<file path="config.mk">
export PLATFORM = ihp-sg13g2
export DESIGN_NAME = yutorina_dmac
export DESIGN_NICKNAME = d
export VERILOG_FILES = /design/src/rtl/yutorina_dmac_pkg.sv /design/src/rtl/yutorina_dmac.sv
export SDC_FILE = /design/constraint.sdc
export NUM_CORES = 1
export LEC_CHECK = 0
export ABC_CLOCK_PERIOD_IN_PS = 2900
export BUFFER_PORTS_ARGS = -buffer_cell sg13g2_buf_2
export CAP_MARGIN = 30
export CORE_AREA = 18 18 194 197
export DETAILED_ROUTE_END_ITERATION = 10
export DIE_AREA = 0 0 212 215
export GPL_TIMING_DRIVEN = 0
export PLACE_DENSITY_LB_ADDON = 0.25
export RECOVER_POWER = 100
export SYNTH_ARGS = -nofsm -noshare
export SYNTH_HDL_FRONTEND = slang
export SYNTH_SLANG_ARGS = --single-unit
</file>
<file path="constraint.sdc">
create_clock -name i_clk -period 2.9 [get_ports i_clk]
set_input_delay 0.145 -clock i_clk [delete_from_list [all_inputs] [get_ports i_clk]]
set_output_delay 0.145 -clock i_clk [all_outputs]
set_load 0.02 [all_outputs]
</file>
<file path="src/rtl/yutorina_dmac_pkg.sv">
// Shared definitions for the yutorina DMA controller: register map, CTRL bit
// positions, bus direction encodings and master FSM state encodings.
package yutorina_dmac_pkg;

    // Width of the transfer word counter
    localparam int unsigned DMAC_COUNT_W = 16;

    // Bus slave select assigned to the DMAC register window
    localparam logic [2:0] DmacAddrLocale = 3'h5;

    // Register indices within the slave window
    localparam logic [1:0] DMAC_CTRL  = 2'd0;
    localparam logic [1:0] DMAC_SRC   = 2'd1;
    localparam logic [1:0] DMAC_DST   = 2'd2;
    localparam logic [1:0] DMAC_COUNT = 2'd3;

    // CTRL bit positions
    localparam int unsigned DMAC_CTRL_START = 0;
    localparam int unsigned DMAC_CTRL_IE    = 1;
    localparam int unsigned DMAC_CTRL_DONE  = 2;

    // Bus direction encodings
    localparam logic READ  = 1'b1;
    localparam logic WRITE = 1'b0;

    // Master FSM states
    typedef enum logic [2:0] {
        StIdle = 3'd0,
        StReq  = 3'd1,
        StRd   = 3'd2,
        StWr   = 3'd3,
        StNext = 3'd4,
        StDone = 3'd5
    } dmac_state_e;

endpackage

</file>
<file path="src/rtl/yutorina_dmac.sv">
// Single-channel memory-to-memory DMA controller: a four-register slave window
// programmed by the CPU and a bus master that copies COUNT words SRC -> DST.
module yutorina_dmac
    import yutorina_dmac_pkg::*;
#(
    parameter int unsigned DATA_W  = 32,
    parameter int unsigned ADDR_W  = 30,
    parameter int unsigned COUNT_W = DMAC_COUNT_W
) (
    input  logic              i_clk,
    input  logic              i_rst,
    // Slave register window
    input  logic              i_cs_,
    input  logic              i_s_as_,
    input  logic [1:0]        i_s_addr,
    input  logic              i_s_rw,
    input  logic [DATA_W-1:0] i_s_w_data,
    output logic [DATA_W-1:0] o_s_r_data,
    output logic              o_s_rdy_,
    // Bus master
    output logic              o_m_req_,
    input  logic              i_m_grnt_,
    output logic [ADDR_W-1:0] o_m_addr,
    output logic              o_m_as_,
    output logic              o_m_rw,
    output logic [DATA_W-1:0] o_m_w_data,
    input  logic [DATA_W-1:0] i_m_r_data,
    input  logic              i_m_rdy_,
    // Completion interrupt
    output logic              o_int
);

    dmac_state_e         r_state;
    dmac_state_e         w_state_d;
    logic                r_busy;
    logic                r_ie;
    logic                r_done;
    logic [ADDR_W-1:0]   r_src;
    logic [ADDR_W-1:0]   r_dst;
    logic [COUNT_W-1:0]  r_count;
    logic [DATA_W-1:0]   r_buf;
    // Read half of the current word is done; a regrant resumes at the write
    logic                r_have_data;
    logic                r_s_rdy_;
    logic [DATA_W-1:0]   r_s_r_data;
    logic [DATA_W-1:0]   w_rd_data;
    logic                w_acc;
    logic                w_wr;
    logic                w_unused_wdata;

    assign w_acc          = ~i_cs_ & ~i_s_as_;
    assign w_wr           = w_acc & (i_s_rw == WRITE);
    assign w_unused_wdata = ^i_s_w_data[DATA_W-1:ADDR_W];

    assign o_s_rdy_   = r_s_rdy_;
    assign o_s_r_data = r_s_r_data;
    assign o_int      = r_done & r_ie;

    // Register read multiplexer; unused bits read as zero
    always_comb begin
        w_rd_data = '0;
        unique case (i_s_addr)
            DMAC_CTRL: begin
                w_rd_data[DMAC_CTRL_START] = r_busy;
                w_rd_data[DMAC_CTRL_IE]    = r_ie;
                w_rd_data[DMAC_CTRL_DONE]  = r_done;
            end
            DMAC_SRC:   w_rd_data[ADDR_W-1:0]  = r_src;
            DMAC_DST:   w_rd_data[ADDR_W-1:0]  = r_dst;
            DMAC_COUNT: w_rd_data[COUNT_W-1:0] = r_count;
            default:    w_rd_data = '0;
        endcase
    end

    // Slave response, CPU register writes and FSM-side register updates
    always_ff @(posedge i_clk or posedge i_rst) begin
        if (i_rst) begin
            r_s_rdy_    <= 1'b1;
            r_s_r_data  <= '0;
            r_busy      <= 1'b0;
            r_ie        <= 1'b0;
            r_done      <= 1'b0;
            r_src       <= '0;
            r_dst       <= '0;
            r_count     <= '0;
            r_buf       <= '0;
            r_have_data <= 1'b0;
        end else begin
            r_s_rdy_   <= ~w_acc;
            r_s_r_data <= (w_acc && i_s_rw == READ) ? w_rd_data : '0;

            if (w_wr) begin
                unique case (i_s_addr)
                    DMAC_CTRL: begin
                        r_ie <= i_s_w_data[DMAC_CTRL_IE];
                        if (i_s_w_data[DMAC_CTRL_DONE]) begin
                            r_done <= 1'b0;
                        end
                        if (!r_busy && i_s_w_data[DMAC_CTRL_START]) begin
                            r_busy <= 1'b1;
                        end
                    end
                    DMAC_SRC:   if (!r_busy) r_src <= i_s_w_data[ADDR_W-1:0];
                    DMAC_DST:   if (!r_busy) r_dst <= i_s_w_data[ADDR_W-1:0];
                    DMAC_COUNT: if (!r_busy) r_count <= i_s_w_data[COUNT_W-1:0];
                    default: ;
                endcase
            end

            // Hardware updates come last so a DONE set beats a same-cycle CPU clear
            if (r_state == StIdle && r_busy && r_count == '0) begin
                r_busy <= 1'b0;
                r_done <= 1'b1;
            end
            if (r_state == StRd && !i_m_rdy_) begin
                r_buf       <= i_m_r_data;
                r_have_data <= 1'b1;
            end
            if (r_state == StWr && !i_m_rdy_) begin
                r_have_data <= 1'b0;
            end
            if (r_state == StNext) begin
                r_src   <= r_src + 1'b1;
                r_dst   <= r_dst + 1'b1;
                r_count <= r_count - 1'b1;
            end
            if (r_state == StDone) begin
                r_busy <= 1'b0;
                r_done <= 1'b1;
            end
        end
    end

    // FSM state register
    always_ff @(posedge i_clk or posedge i_rst) begin
        if (i_rst) begin
            r_state <= StIdle;
        end else begin
            r_state <= w_state_d;
        end
    end

    // FSM next state and bus master outputs
    always_comb begin
        w_state_d  = r_state;
        o_m_req_   = 1'b1;
        o_m_as_    = 1'b1;
        o_m_rw     = READ;
        o_m_addr   = '0;
        o_m_w_data = '0;
        unique case (r_state)
            StIdle: begin
                if (r_busy && r_count != '0) begin
                    w_state_d = StReq;
                end
            end
            StReq: begin
                o_m_req_ = 1'b0;
                if (!i_m_grnt_) begin
                    w_state_d = r_have_data ? StWr : StRd;
                end
            end
            StRd: begin
                o_m_req_ = 1'b0;
                o_m_as_  = 1'b0;
                o_m_rw   = READ;
                o_m_addr = r_src;
                if (!i_m_rdy_) begin
                    w_state_d = i_m_grnt_ ? StReq : StWr;
                end
            end
            StWr: begin
                o_m_req_   = 1'b0;
                o_m_as_    = 1'b0;
                o_m_rw     = WRITE;
                o_m_addr   = r_dst;
                o_m_w_data = r_buf;
                if (!i_m_rdy_) begin
                    w_state_d = StNext;
                end
            end
            StNext: begin
                // Bus stays requested across the whole burst
                o_m_req_ = 1'b0;
                if (r_count == COUNT_W'(1)) begin
                    w_state_d = StDone;
                end else if (i_m_grnt_) begin
                    w_state_d = StReq;
                end else begin
                    w_state_d = StRd;
                end
            end
            StDone: begin
                w_state_d = StIdle;
            end
            default: begin
                w_state_d = StIdle;
            end
        endcase
    end

endmodule
</file>
-- Yosys cells after proc, flatten, opt, wreduce, memory -nomap -nowiden
Cells that the tools add are included.
- register bits: 146
- latch bits: 0
- memory bits (writable): 0
- bits in read-only memories: 0
- input port bits: 73
- output and inout bits: 99
- logic and storage cells: 107
- memories kept: 0
- $add $sub $neg: 3
- $mul: 0
- divide/modulo/power cells: 0
- magnitude comparators: 0
- equal/unequal tests: 14
- shifts and indexed selects: 0
- multiplexer cells: 41
- bitwise operators: 7
- reductions and logical operators: 31
- operators with widths (operator ; count):
    30-bit two-way mux ; 8
    16-bit two-way mux ; 4
    30-bit by 1-bit adder with 30-bit output, second input constant ; 2
    30-bit case mux with 2 select lines ; 1
    13-bit case mux with 3 select lines ; 1
    32-bit two-way mux ; 1
    14-bit case mux with 2 select lines ; 1
    16-bit by 1-bit == test with 1-bit output, second input constant ; 1
    16-bit logical NOT ; 1
    1-bit two-way mux ; 16
    16-bit nonzero test ; 1
    16-bit by 1-bit subtractor with 16-bit output, second input constant ; 1
    3-bit two-way mux ; 5
    3-bit case mux with 5 select lines ; 1
    3-bit AND reduction ; 5
    3-bit case mux with 4 select lines ; 1
    3-bit nonzero test ; 4
    2-bit nonzero test ; 5
    1-bit logical AND ; 7
    3-bit by 2-bit == test with 1-bit output, second input constant ; 2
    3-bit == test, second input constant ; 2
    2-bit != test, second input constant ; 3
    2-bit == test, second input constant ; 2
    2-bit two-way mux ; 2
    12 further kinds ; 19

-- Longest topological paths before layout
Gate-level depths: netlist of the first run.
- depth after elaboration: 7
- mapped depth: 10
- mapped depth without buffers: 5

-- Worst setup path after synthesis of the first run
Ideal clock, no wire load.
- kind: flip-flop to flip-flop
- from: register r_src[3]
- to: register r_src[28]
- setup time: 0.121 ns
- data arrival time: 1.173 ns
- required time: 2.779 ns
- path slack: 1.605 ns
- cell stages (with the launch flop): 10
- path buffers: 4
- period minus slack after synthesis: 1.295 ns
- cells stage by stage: dfrbpq_1 -> buf_2 -> and4_1 -> buf_2 -> nand4_1 -> buf_2 -> or4_1 -> buf_1 -> or4_1 -> nand3_1
- longest elaborated chain between the ends: 2
- RTL lines (element ; RTL line ; RTL):
    start: declaration ; yutorina_dmac.sv:38 ; logic [ADDR_W-1:0] r_src;
    start signal: assignment ; yutorina_dmac.sv:103 ; DMAC_SRC: if (!r_busy) r_src <= i_s_w_data[ADDR_W-1:0];
    start signal: assignment ; yutorina_dmac.sv:123 ; r_src <= r_src + 1'b1;
    30-bit by 1-bit adder with 30-bit output ; yutorina_dmac.sv:123 ;
    30-bit two-way mux ; yutorina_dmac.sv:122 ; if (r_state == StNext) begin
No other way between the ends.
A chain may end at the register's enable or synchronous reset.

-- Worst setup path in the final report of the first run
- from: register r_state[0]
- to: register r_src[18]
- longest elaborated chain between the ends: 3
- elaborated cells between the ends (all ways): 6
- those cells by class: eq/ne (2); mux (1); reduce/logical (3)
- RTL lines (element ; RTL line ; RTL):
    start: declaration ; yutorina_dmac.sv:33 ; dmac_state_e r_state;
    start signal: assignment ; yutorina_dmac.sv:137 ; r_state <= StIdle;
    start signal: assignment ; yutorina_dmac.sv:139 ; r_state <= w_state_d;
    3-bit == test * ; yutorina_dmac.sv:122 ;
    2-bit by 1-bit != test with 1-bit output (no line) or 2-bit nonzero test (tied branches) ; n/a ;
    3-bit AND reduction (no line) ; n/a ;
Mark *: on every way between the ends. The rest lies on a longest branch, timed or not.

==> flow_metrics.tcl, run 1 <==
set metrics [dict create \
    crit_path_top_delay_cell "buf_1" \
    path_depth 14 \
    gp_congestion 0.509 \
    die-area_um2 45600 \
    clk_transition_reported_paths_ns 0.03 \
    r2r.worst_path.cells 14 \
    via_per_inst 6.76 \
    numPortBuffers 165 \
    drv_fanout 1 \
    routed_wl_um 46600 \
    h-tree-depth 5 \
    holdCritStartpoint "i_s_w_data[19]" \
    synth-seq-area-share_pct 46.3 \
    seqPwrFrac_pct 44.9 \
    crit_buf_inv 10 \
    cts_max_path_buffers 3 \
    synthFlopType "dfrbpq_1" \
    final_area_um2 19900 \
    grt_pass1_wl_um 67900 \
    cp_max_fo 8 \
    p_sw_uw 2660 \
    finalClockSkew_ns 0.0273 \
    hold_class "input port to register" \
    synth_compound_area_share_pct 13.7 \
    area_growth_pct 28.7 \
    post-dp-hpwl_um 34900 \
    instances_no_fill 1365 \
    setup_viol_count_final 0 \
    cts_tree "done" \
    die_w_um 212 \
    rows 47 \
    worst_hold_path.num_cells 3 \
    fmax_mhz 386 \
    power_frac_comb_pct 28.5 \
    critPathLaunch "r_state[0]" \
    nets 1426 \
    place_area_um2 17600 \
    violations "fanout limit" \
    grtUsageTotal_pct 13.5 \
    fp.coreArea_um2 31200 \
    start_kind "register" \
    first_global_vias 9000 \
    grt_start_max_net_pins 17 \
    die_h_um 215 \
    clk_latency_ns 0.39 \
    synthDistinctLibCells 37 \
    slew_violations 0 \
    post-route-period-util_pct 89.3 \
    netSwitchingFraction_pct 29.3 \
    drt_iter0_drc 795 \
    num_io_pins 172 \
    initial_utilization_pct 49.5 \
    grt_overflow_total 0 \
    vias 9232 \
    synth_area_per_cell_um2 15.6 \
    status "complete, but fails checks" \
    period_needed_ns 2.59 \
    synth_simple_gate_area_share_pct 24.7 \
    leakagePower_uw 0.837 \
    cp_common_cell "buf_1" \
    cts_setup_buffers 0 \
    critPathRequiredTime_ns 3.11 \
    powerDensity_nw_per_um2 456 \
    ys_ff_latch 146 \
    crit_type "register to register" \
    grt_antenna_before_repair 0 \
    slew_headroom_pct 79.9 \
    synthXorXnorAreaFrac_pct 0.188 \
    post-place-cells 1237 \
    fin_util_pct 63.7 \
    power.internal_uw 6410 \
    crit_path_max_incr_delay_ns 0.25 \
    taps 0 \
    final-hold-violation-count 0 \
    rsz0062_at_grt "false" \
    path_cells "buf_1 > buf_1 > nor2_1 > buf_4 > buf_1 > and2_1 > buf_1 > buf_1 > buf_1 > buf_1 > buf_2 > buf_1 > nand2_1 > a221oi_1" \
    synth_mux_area_share_pct 6.85 \
    clock-sinks 146 \
    layout-drive-gt1-share_pct 10.8 \
    drv_cap 0 \
    worstSetupEndpointType "register" \
    diodes 0 \
    drc_errors 0 \
    synth_area_um2 15500 \
    crit_family "buffers and inverters" \
    wl_per_cell_um 34.2 \
    ant_nets 0 \
    numCtsBuffers 49 \
    synth_comb_area_leader "simple AND/OR/NAND/NOR gates" \
    ir_worst_vdd_uv 10800 \
    regToRegStartpoint "r_state[0]" \
    syn_inst 989 \
    pwr-share-clk_pct 26.6 \
    clockRootBuffer "buf_8" \
    tightest_slew_ns 0.504 \
    ys.warnings.count 1 \
    worst_ep_arrival_time_ns 2.80 \
    fin_total_pwr_uw 9070 \
    drt_pass1_iterations 4 \
]
[final cells by class]
| class | instances | area, um^2 |
|---|---|---|
| fill | 1646 | 11300 |
| clock inverter | 14 | 76.2 |
| timing repair buffer | 312 | 2970 |
| sequential | 146 | 7150 |
| clock buffer | 49 | 1500 |
| multi-input combinational | 687 | 7000 |
| inverter | 45 | 245 |
| buffer | 110 | 929 |
| tie | 2 | 14.5 |
[cell usage after synthesis (14+ instances only)]
library cell,number,share of area (%)
nor4_1,14,0.99
buf_2,28,1.6
inv_1,45,1.6
and2_1,58,3.4
mux2_1,52,6.1
buf_1,67,3.1
a221oi_1,36,3.4
o21ai_1,46,2.7
a22oi_1,52,3.7
nand3_1,38,2.2
nand2_1,104,4.9
nor3_1,50,2.9
a21oi_1,61,3.6
dfrbpq_1,146,46
nor2_1,84,3.9
[path summary, 6_finish.rpt]
path | end | slack (ns)
min in group asynchronous | r_src[14] | 0.33
max in group asynchronous | o_s_r_data[4] | 1.94
min | r_src[19] | 0.04
max reg2reg | r_src[18] | 0.31
min reg2reg | r_buf[7] | 0.32
max | r_src[18] | 0.31
[sequential cells by signal (all words and copies together) (netlist names)]
register     count
o_s_r_data      30
o_s_rdy_         1
r_buf           32
r_busy           1
r_count         16
r_done           1
r_dst           30
r_have_data      1
r_ie             1
r_src           30
r_state          3
[metrics by stage]
step	worst slack, ns	hold WS, ns	setup TNS [ns]
2_1_floorplan	0.0578	0.214	0
3_3_place_gp	-1.03	0.293	-144.92
3_5_place_dp	0.457	0.308	0
4_1_cts	0.421	0.000788	0
5_1_grt	0.118	0.0229	0
6_report	0.311	0.0372	0
[power by group through the flow]
| stage | clock network, uW | logic [uW] | registers (uW) |
|---|---|---|---|
| 2_1_floorplan | 0 | 1710 | 4000 |
| 3_3_place_gp | 0 | 2410 | 4080 |
| 3_5_place_dp | 0 | 2530 | 4070 |
| 4_1_cts | 2410 | 2610 | 4050 |
| 5_1_grt | 2520 | 2820 | 4120 |
| 6_report | 2410 | 2590 | 4070 |
[cells in the final DEF, fill, tap and decap left out, types with 2 or more instances in the layout]
cell           count
a21o_1             5
a21oi_1           61
a221oi_1          36
a22oi_1           52
and2_1            58
and3_1            10
and4_1            12
buf_1            268
buf_16            17
buf_2             80
buf_4              7
buf_8             34
dfrbpq_1         146
dlygate4sd3_1     65
inv_1             59
mux2_1            52
mux4_1             3
nand2_1          106
nand2_2            5
nand2b_1          10
nand3_1           38
nand3b_1           3
nand4_1           11
nor2_1            86
nor2b_1           12
nor3_1            50
nor4_1            15
nor4_2             2
o21ai_1           46
or2_1              3
or3_1              3
or4_1              4
tielo              2
[timing repair]
| action | 4_1_cts | 5_1_grt |
|---|---|---|
| hold buffers | 60 | 5 |
| endpoints found under the hold margin | 80 | 7 |
| resized for setup | 0 | 0 |
[worst min-delay path, cell delays in order]
cell	delay, ns
buf_2	0.06
inv_1	0.06
a221oi_1	0.09
[cell families (layout without fill, tap and decap cells)]
logic type,after synthesis,count (layout)
compound gates,200,200
xor+xnor,2,2
buf+inv,155,530
flops,146,146
mux,55,55
other cells,1,2
simple gates,430,430
[layer usage]
metal | up-vias | track usage [%] | wire, um
Metal5 | - | 0.0535 | 105
Metal4 | 14 | 1.15 | 4240
Metal3 | 579 | 21.2 | 21200
Metal2 | 4320 | 32.9 | 21000
Metal1 | 4319 | - | -
Power figures use the tool's default switching activity.
==> inputs of run 2 (changes only) <==
Settings changed: ABC_AREA from default to 1, CORE_AREA 18 18 194 197 to 18 18 190 193, DIE_AREA 0 0 212 215 to 0 0 208 211.
==> run 2 against run 1 <==
Net effect: the flow still finishes with violations (fanout limit); power is 4.2% higher; combinational power increased by 12%; wire length is 11% lower; synthesized area shrank 4.0%; synthesized cell count up 9.2%; first-iteration DRC count down 28%; maximum frequency shrank 8.8%; clock power about the same.
==> flow_metrics.tcl, run 2 <==
set metrics [dict create \
    status "complete, but fails checks" \
    violations "fanout limit" \
    fin_util_pct 64.2 \
    grt_start_max_net_pins 17 \
    power_frac_comb_pct 30.7 \
    regArea_um2 7150 \
    worst_ep_arrival_time_ns 3.09 \
    ys.warnings.count 1 \
    seqPwrFrac_pct 44.0 \
    h-tree-depth 5 \
    clock-sinks 146 \
    power.internal_uw 6480 \
    die-area_um2 43900 \
    post-place-ws_ns -0.227 \
    ant_nets 0 \
    synthTopCellsByCount "nand2_1 (190), nor2_1 (152), dfrbpq_1 (146)" \
    min_to "r_src[27]" \
    reg2reg_to "r_dst[27]" \
    slew_violations 0 \
    r2r.worst_path.cells 20 \
    gp_congestion 0.494 \
    rsz0062_at_grt "true" \
    grt_overflow_total 0 \
    final.setup.tns_ns 0 \
    drt_pass1_iterations 7 \
    instances_no_fill 1445 \
    worst_slack_ns 0.0624 \
    diodes 0 \
    numPortBuffers 167 \
    taps 0 \
    post-route-period-util_pct 97.8 \
    layout_common_cells "buf_1 (248), nand2_1 (190), nor2_1 (152)" \
    drc_errors 0 \
    final_common_cell "buf_1" \
    tightest_slew_ns 0.276 \
    finalClockSkew_ns 0.00758 \
    post-place-cells 1327 \
    pwr-share-clk_pct 25.3 \
    synth_top_area_cell "dfrbpq_1" \
    drt_iter0_drc 572 \
    synth_area_per_cell_um2 13.7 \
    yosys-top-cells-area "dfrbpq_1 (48%), nand2_1 (9.3%), nor2_1 (7.4%)" \
    clockRootBuffer "buf_8" \
    die_w_um 208 \
    initial_utilization_pct 49.8 \
    synthDistinctLibCells 25 \
    drv_cap 0 \
    multi_input_area_um2 6430 \
    crit_type "register to register" \
    worstSetupEndpointType "register" \
    clk_transition_reported_paths_ns 0.03 \
    critPathRequiredTime_ns 3.15 \
    fp.coreArea_um2 29800 \
    powerDensity_nw_per_um2 494 \
    start_kind "register" \
    critPathLaunch "r_dst[1]" \
    hold_class "input port to register" \
    rows 46 \
    cts_max_path_buffers 3 \
    synth_top_area_share_pct 48.2 \
    slew_headroom_pct 89.0 \
    vias 8757 \
    netSwitchingFraction_pct 31.5 \
    synth-seq-area-share_pct 48.2 \
    rrSetupSlack_ns 0.06 \
    grtUsageTotal_pct 12.4 \
    worst_hold_path.num_cells 3 \
    synthFlopType "dfrbpq_1" \
    ys_ff_latch 146 \
    first_global_vias 8662 \
    p_sw_uw 2970 \
    nets 1506 \
    numCtsBuffers 49 \
    routed_wl_um 41600 \
    cts_tree "done" \
    regToRegStartpoint "r_dst[1]" \
    cp_max_fo 5 \
    largest_reg_flops 32 \
    drv_fanout 1 \
    setup_viol_count_final 0 \
    area_growth_pct 28.9 \
    synth_area_um2 14800 \
    clk_latency_ns 0.37 \
    leakagePower_uw 0.781 \
    via_per_inst 6.06 \
    top_register "r_buf" \
    ir_worst_vdd_uv 11700 \
    grt_pass1_wl_um 61900 \
    yosysMostFrequentCell "nand2_1" \
    final-hold-violation-count 0 \
    fillers 1588 \
    wl_per_cell_um 28.8 \
    num_io_pins 172 \
    die_h_um 211 \
    fmax_mhz 352 \
    layout-drive-gt1-share_pct 9.90 \
    grt_antenna_before_repair 0 \
    syn_inst 1080 \
    period_needed_ns 2.84 \
    holdCritStartpoint "i_s_w_data[27]" \
    post-dp-hpwl_um 31400 \
]
==> run 2: changes by cell type after synthesis, moves of 35 or more <==
cell / previous run / this run
inv_1: 45 / 132
nand2_1: 104 / 190
nor2_1: 84 / 152
and2_1: 58 / 0
nand3_1: 38 / 86
nor3_1: 50 / 10
mux2_1: 52 / 16
nor2b_1: 12 / 47
==> run 2: per-layer routing <==
layer / track usage [%] / wire, um / up-vias
Metal1: - / - / 4355
Metal2: 30.0 / 20700 / 4038
Metal3: 19.9 / 18300 / 353
Metal4: 0.476 / 2500 / 11
Metal5: 0.0566 / 104 / -
==> run 2: area by class of cell <==
cell class / instances / share of cell area (%)
Clock inverter: 14 / 0.398
Inverter: 134 / 3.83
Buffer: 67 / 2.67
Timing Repair Buffer: 301 / 14.1
Clock buffer: 49 / 7.86
Multi-Input combinational cell: 732 / 33.6
Tie cell: 2 / 0.0759
Sequential cell: 146 / 37.4
==> run 2: cells by family (layout without fill, tap and decap cells) <==
family | after synthesis | count (layout) | synth area share, %
other | 1 | 2 | 0.0489
multiplexers | 16 | 16 | 1.96
flip-flops | 146 | 146 | 48.2
XOR/XNOR | 6 | 6 | 0.587
AND/OR/NAND/NOR | 518 | 518 | 28.2
AO/OA/AOI/OAI | 192 | 192 | 12.6
buffers and inverters | 201 | 565 | 8.38
==> run 2: power groups by stage <==
stage                     Combinational (uW)  Clock (uW)  Sequential, uW
after floorplan                         1900           0            4090
final                                   2900        2390            4160
after CTS                               2970        2390            4140
after global routing                    3210        2490            4210
after detailed placement                2900           0            4150
after global placement                  2740           0            4170
==> run 2: how the worst max path moves through the flow <==
stage                    endpoint  slack [ns]  cells after the start
finish                  r_dst[27]        0.06                     20
global placement        r_dst[11]       -1.07                      2
floorplan           o_s_r_data[0]        0.06                      1
detailed placement      r_dst[27]       -0.23                     16
CTS                     r_dst[27]       -0.06                     17
global route            r_dst[27]       -0.12                     20
==> run 2: stage by stage <==
step / power (uW) / area, um^2 / hold WS, ns
CTS: 9490 / 19200 / 0.00998
global placement: 6920 / 16400 / 0.278
floorplan: 5990 / 14800 / 0.206
finish: 9450 / 19100 / 0.0304
detailed placement: 7060 / 16900 / 0.281
global route: 9910 / 19100 / 0.0142
==> run 2: critical path: stages (launching register included) <==
cell	delay (ns)
dfrbpq_1	0.23
nand3_1	0.19
nor3_2	0.20
nand4_1	0.13
buf_2	0.12
nor3_2	0.16
nand4_1	0.16
buf_4	0.13
nor3_2	0.15
nand4_1	0.15
buf_2	0.11
nor3_2	0.14
nand4_1	0.16
buf_2	0.13
nor3_2	0.15
inv_2	0.08
nor2_1	0.09
nand2_1	0.09
nand2_1	0.05
nand2_1	0.06
a21oi_1	0.06
==> run 2: timing repair <==
item | CTS | global route
hold buffers | 39 | 1
resized for setup | 1 | 2
cloned | 0 | 0
pin swaps | 5 | 8
endpoints found under the hold margin | 38 | 1
endpoints found under the setup margin | 10 | 13
setup buffers | 5 | 10
==> inputs of run 3 (changes only) <==
Settings changed: CORE_AREA 18 18 190 193 to 18 18 175 209, DIE_AREA 0 0 208 211 to 0 0 193 227.
==> run 3 against run 2 <==
Net effect: the flow still finishes with violations (fanout limit); cell area hardly changed; clock power hardly changed; sequential power barely moved; critical path depth stayed put; worst hold slack lost 0.016 ns; power increased by 0.39%; count of clock-buffer cells in the layout unchanged; via count increased by 1.8%; non-clock buffer count is 1 higher; register-to-register slack gained 0.08 ns; largest cell class unchanged; largest power group unchanged.
==> flow_metrics.tcl, run 3 (synthesized netlist as in run 2, its figures left out) <==
set metrics [dict create \
    status "complete, but fails checks" \
    violations "fanout limit" \
    grt_overflow_total 0 \
    grt_antenna_before_repair 0 \
    setup_viol_count_final 0 \
    post-place-cells 1326 \
    layout-drive-gt1-share_pct 10.1 \
    numCtsBuffers 49 \
    numPortBuffers 167 \
    rows 50 \
    clock-sinks 146 \
    vias 8913 \
    period_needed_ns 2.76 \
    multi_input_area_um2 6430 \
    final.setup.tns_ns 0 \
    tightest_slew_ns 0.293 \
    powerDensity_nw_per_um2 497 \
    slew_violations 0 \
    taps 0 \
    final_common_cell "buf_1" \
    drv_cap 0 \
    h-tree-depth 5 \
    finalClockSkew_ns 0.0143 \
    clk_transition_reported_paths_ns 0.03 \
    place_area_um2 16900 \
    clockRootBuffer "buf_8" \
    fin_util_pct 64.6 \
    start_kind "register" \
    drv_fanout 1 \
    fp.coreArea_um2 29600 \
    final_area_um2 19100 \
    instances_no_fill 1446 \
    cts_max_path_buffers 3 \
    cts_tree "done" \
    nets 1507 \
    cp_max_fo 4 \
    die_h_um 227 \
    area_growth_pct 28.8 \
    gp_congestion 0.495 \
    drt_pass1_iterations 4 \
    leakagePower_uw 0.772 \
    top_register "r_buf" \
    drt_iter0_drc 713 \
    ir_worst_vdd_uv 13700 \
    regArea_um2 7150 \
    grt_pass1_wl_um 63100 \
    clk_latency_ns 0.38 \
    hold_class "input port to register" \
    post-route-period-util_pct 95.2 \
    worstSetupEndpointType "register" \
    die_w_um 193 \
    crit_type "register to register" \
    layout_common_cells "buf_1 (248), nand2_1 (190), nor2_1 (152)" \
    via_per_inst 6.16 \
    largest_reg_flops 32 \
    grt_start_max_net_pins 17 \
    fin_total_pwr_uw 9490 \
    initial_utilization_pct 50.2 \
    final-hold-violation-count 0 \
    ant_nets 0 \
    drc_errors 0 \
    first_global_vias 8674 \
    fillers 1555 \
    slew_headroom_pct 88.3 \
    grtUsageTotal_pct 12.7 \
    num_io_pins 172 \
    diodes 0 \
    wl_per_cell_um 29.2 \
    worst_ep_arrival_time_ns 3.00 \
    rsz0062_at_grt "true" \
    critPathRequiredTime_ns 3.14 \
    fmax_mhz 362 \
    die-area_um2 43800 \
    routed_wl_um 42200 \
    post-dp-hpwl_um 31200 \
]
run 3: path summary, 6_finish.rpt:
check	start	end	slack (ns)	depth (start not counted)
max	r_dst[2]	r_dst[27]	0.14	20
min	i_s_w_data[27]	r_src[27]	0.01	3
max reg2reg	r_dst[2]	r_dst[27]	0.14	20
min reg2reg	r_buf[15]	r_buf[15]	0.31	2
max in group asynchronous	i_rst	r_dst[26]	1.94	6
min in group asynchronous	i_rst	r_src[4]	0.19	3
run 3: metrics by stage:
step,setup WS (ns),hold WS [ns]
floorplan,0.0578,0.206
finish,0.138,0.0147
CTS,0.0495,0.00540
global placement,-1.03,0.274
global route,-0.108,0.00835
detailed placement,-0.216,0.285
run 3: area by class of cell:
cell class                      instances  area share, %
Multi-Input combinational cell        732           33.6
Timing Repair Buffer                  302           14.1
Tie cell                                2         0.0760
Sequential cell                       146           37.4
Clock buffer                           49           7.87
Clock inverter                         14          0.399
Inverter                              134           3.84
Buffer                                 67           2.63
run 3: timing repair:
action                     4_1_cts  5_1_grt
setup buffers                    8       11
hold buffers                    38        0
setup endpoints to repair        9       14
pin swaps                        6        8
hold endpoints to repair        38        0
resized for setup                0        2
run 3: critical path, stage by stage (launching register included):
cell,delay [ns]
dfrbpq_1,0.21
nand3_1,0.21
nor3_2,0.20
nand4_1,0.13
buf_2,0.12
nor3_2,0.13
nand4_1,0.14
buf_2,0.11
nor3_2,0.13
nand4_1,0.15
buf_2,0.12
nor3_2,0.13
nand4_1,0.13
buf_2,0.12
nor3_2,0.17
inv_2,0.09
nor2_1,0.09
nand2_1,0.08
nand2_1,0.05
nand2_1,0.05
a21oi_1,0.07
run 3: power breakdown:
| group | switching (uW) | total, uW | internal, uW |
|---|---|---|---|
| logic | 1900 | 2930 | 1020 |
| registers | 359 | 4160 | 3800 |
| clock network | 749 | 2400 | 1650 |
run 3: per-layer routing:
layer	GRT usage [%]	wire, um	up-vias
Metal4	1.64	3480	2
Metal2	31.9	20900	4136
Metal5	0	29	-
Metal1	-	-	4353
Metal3	18.8	17800	422
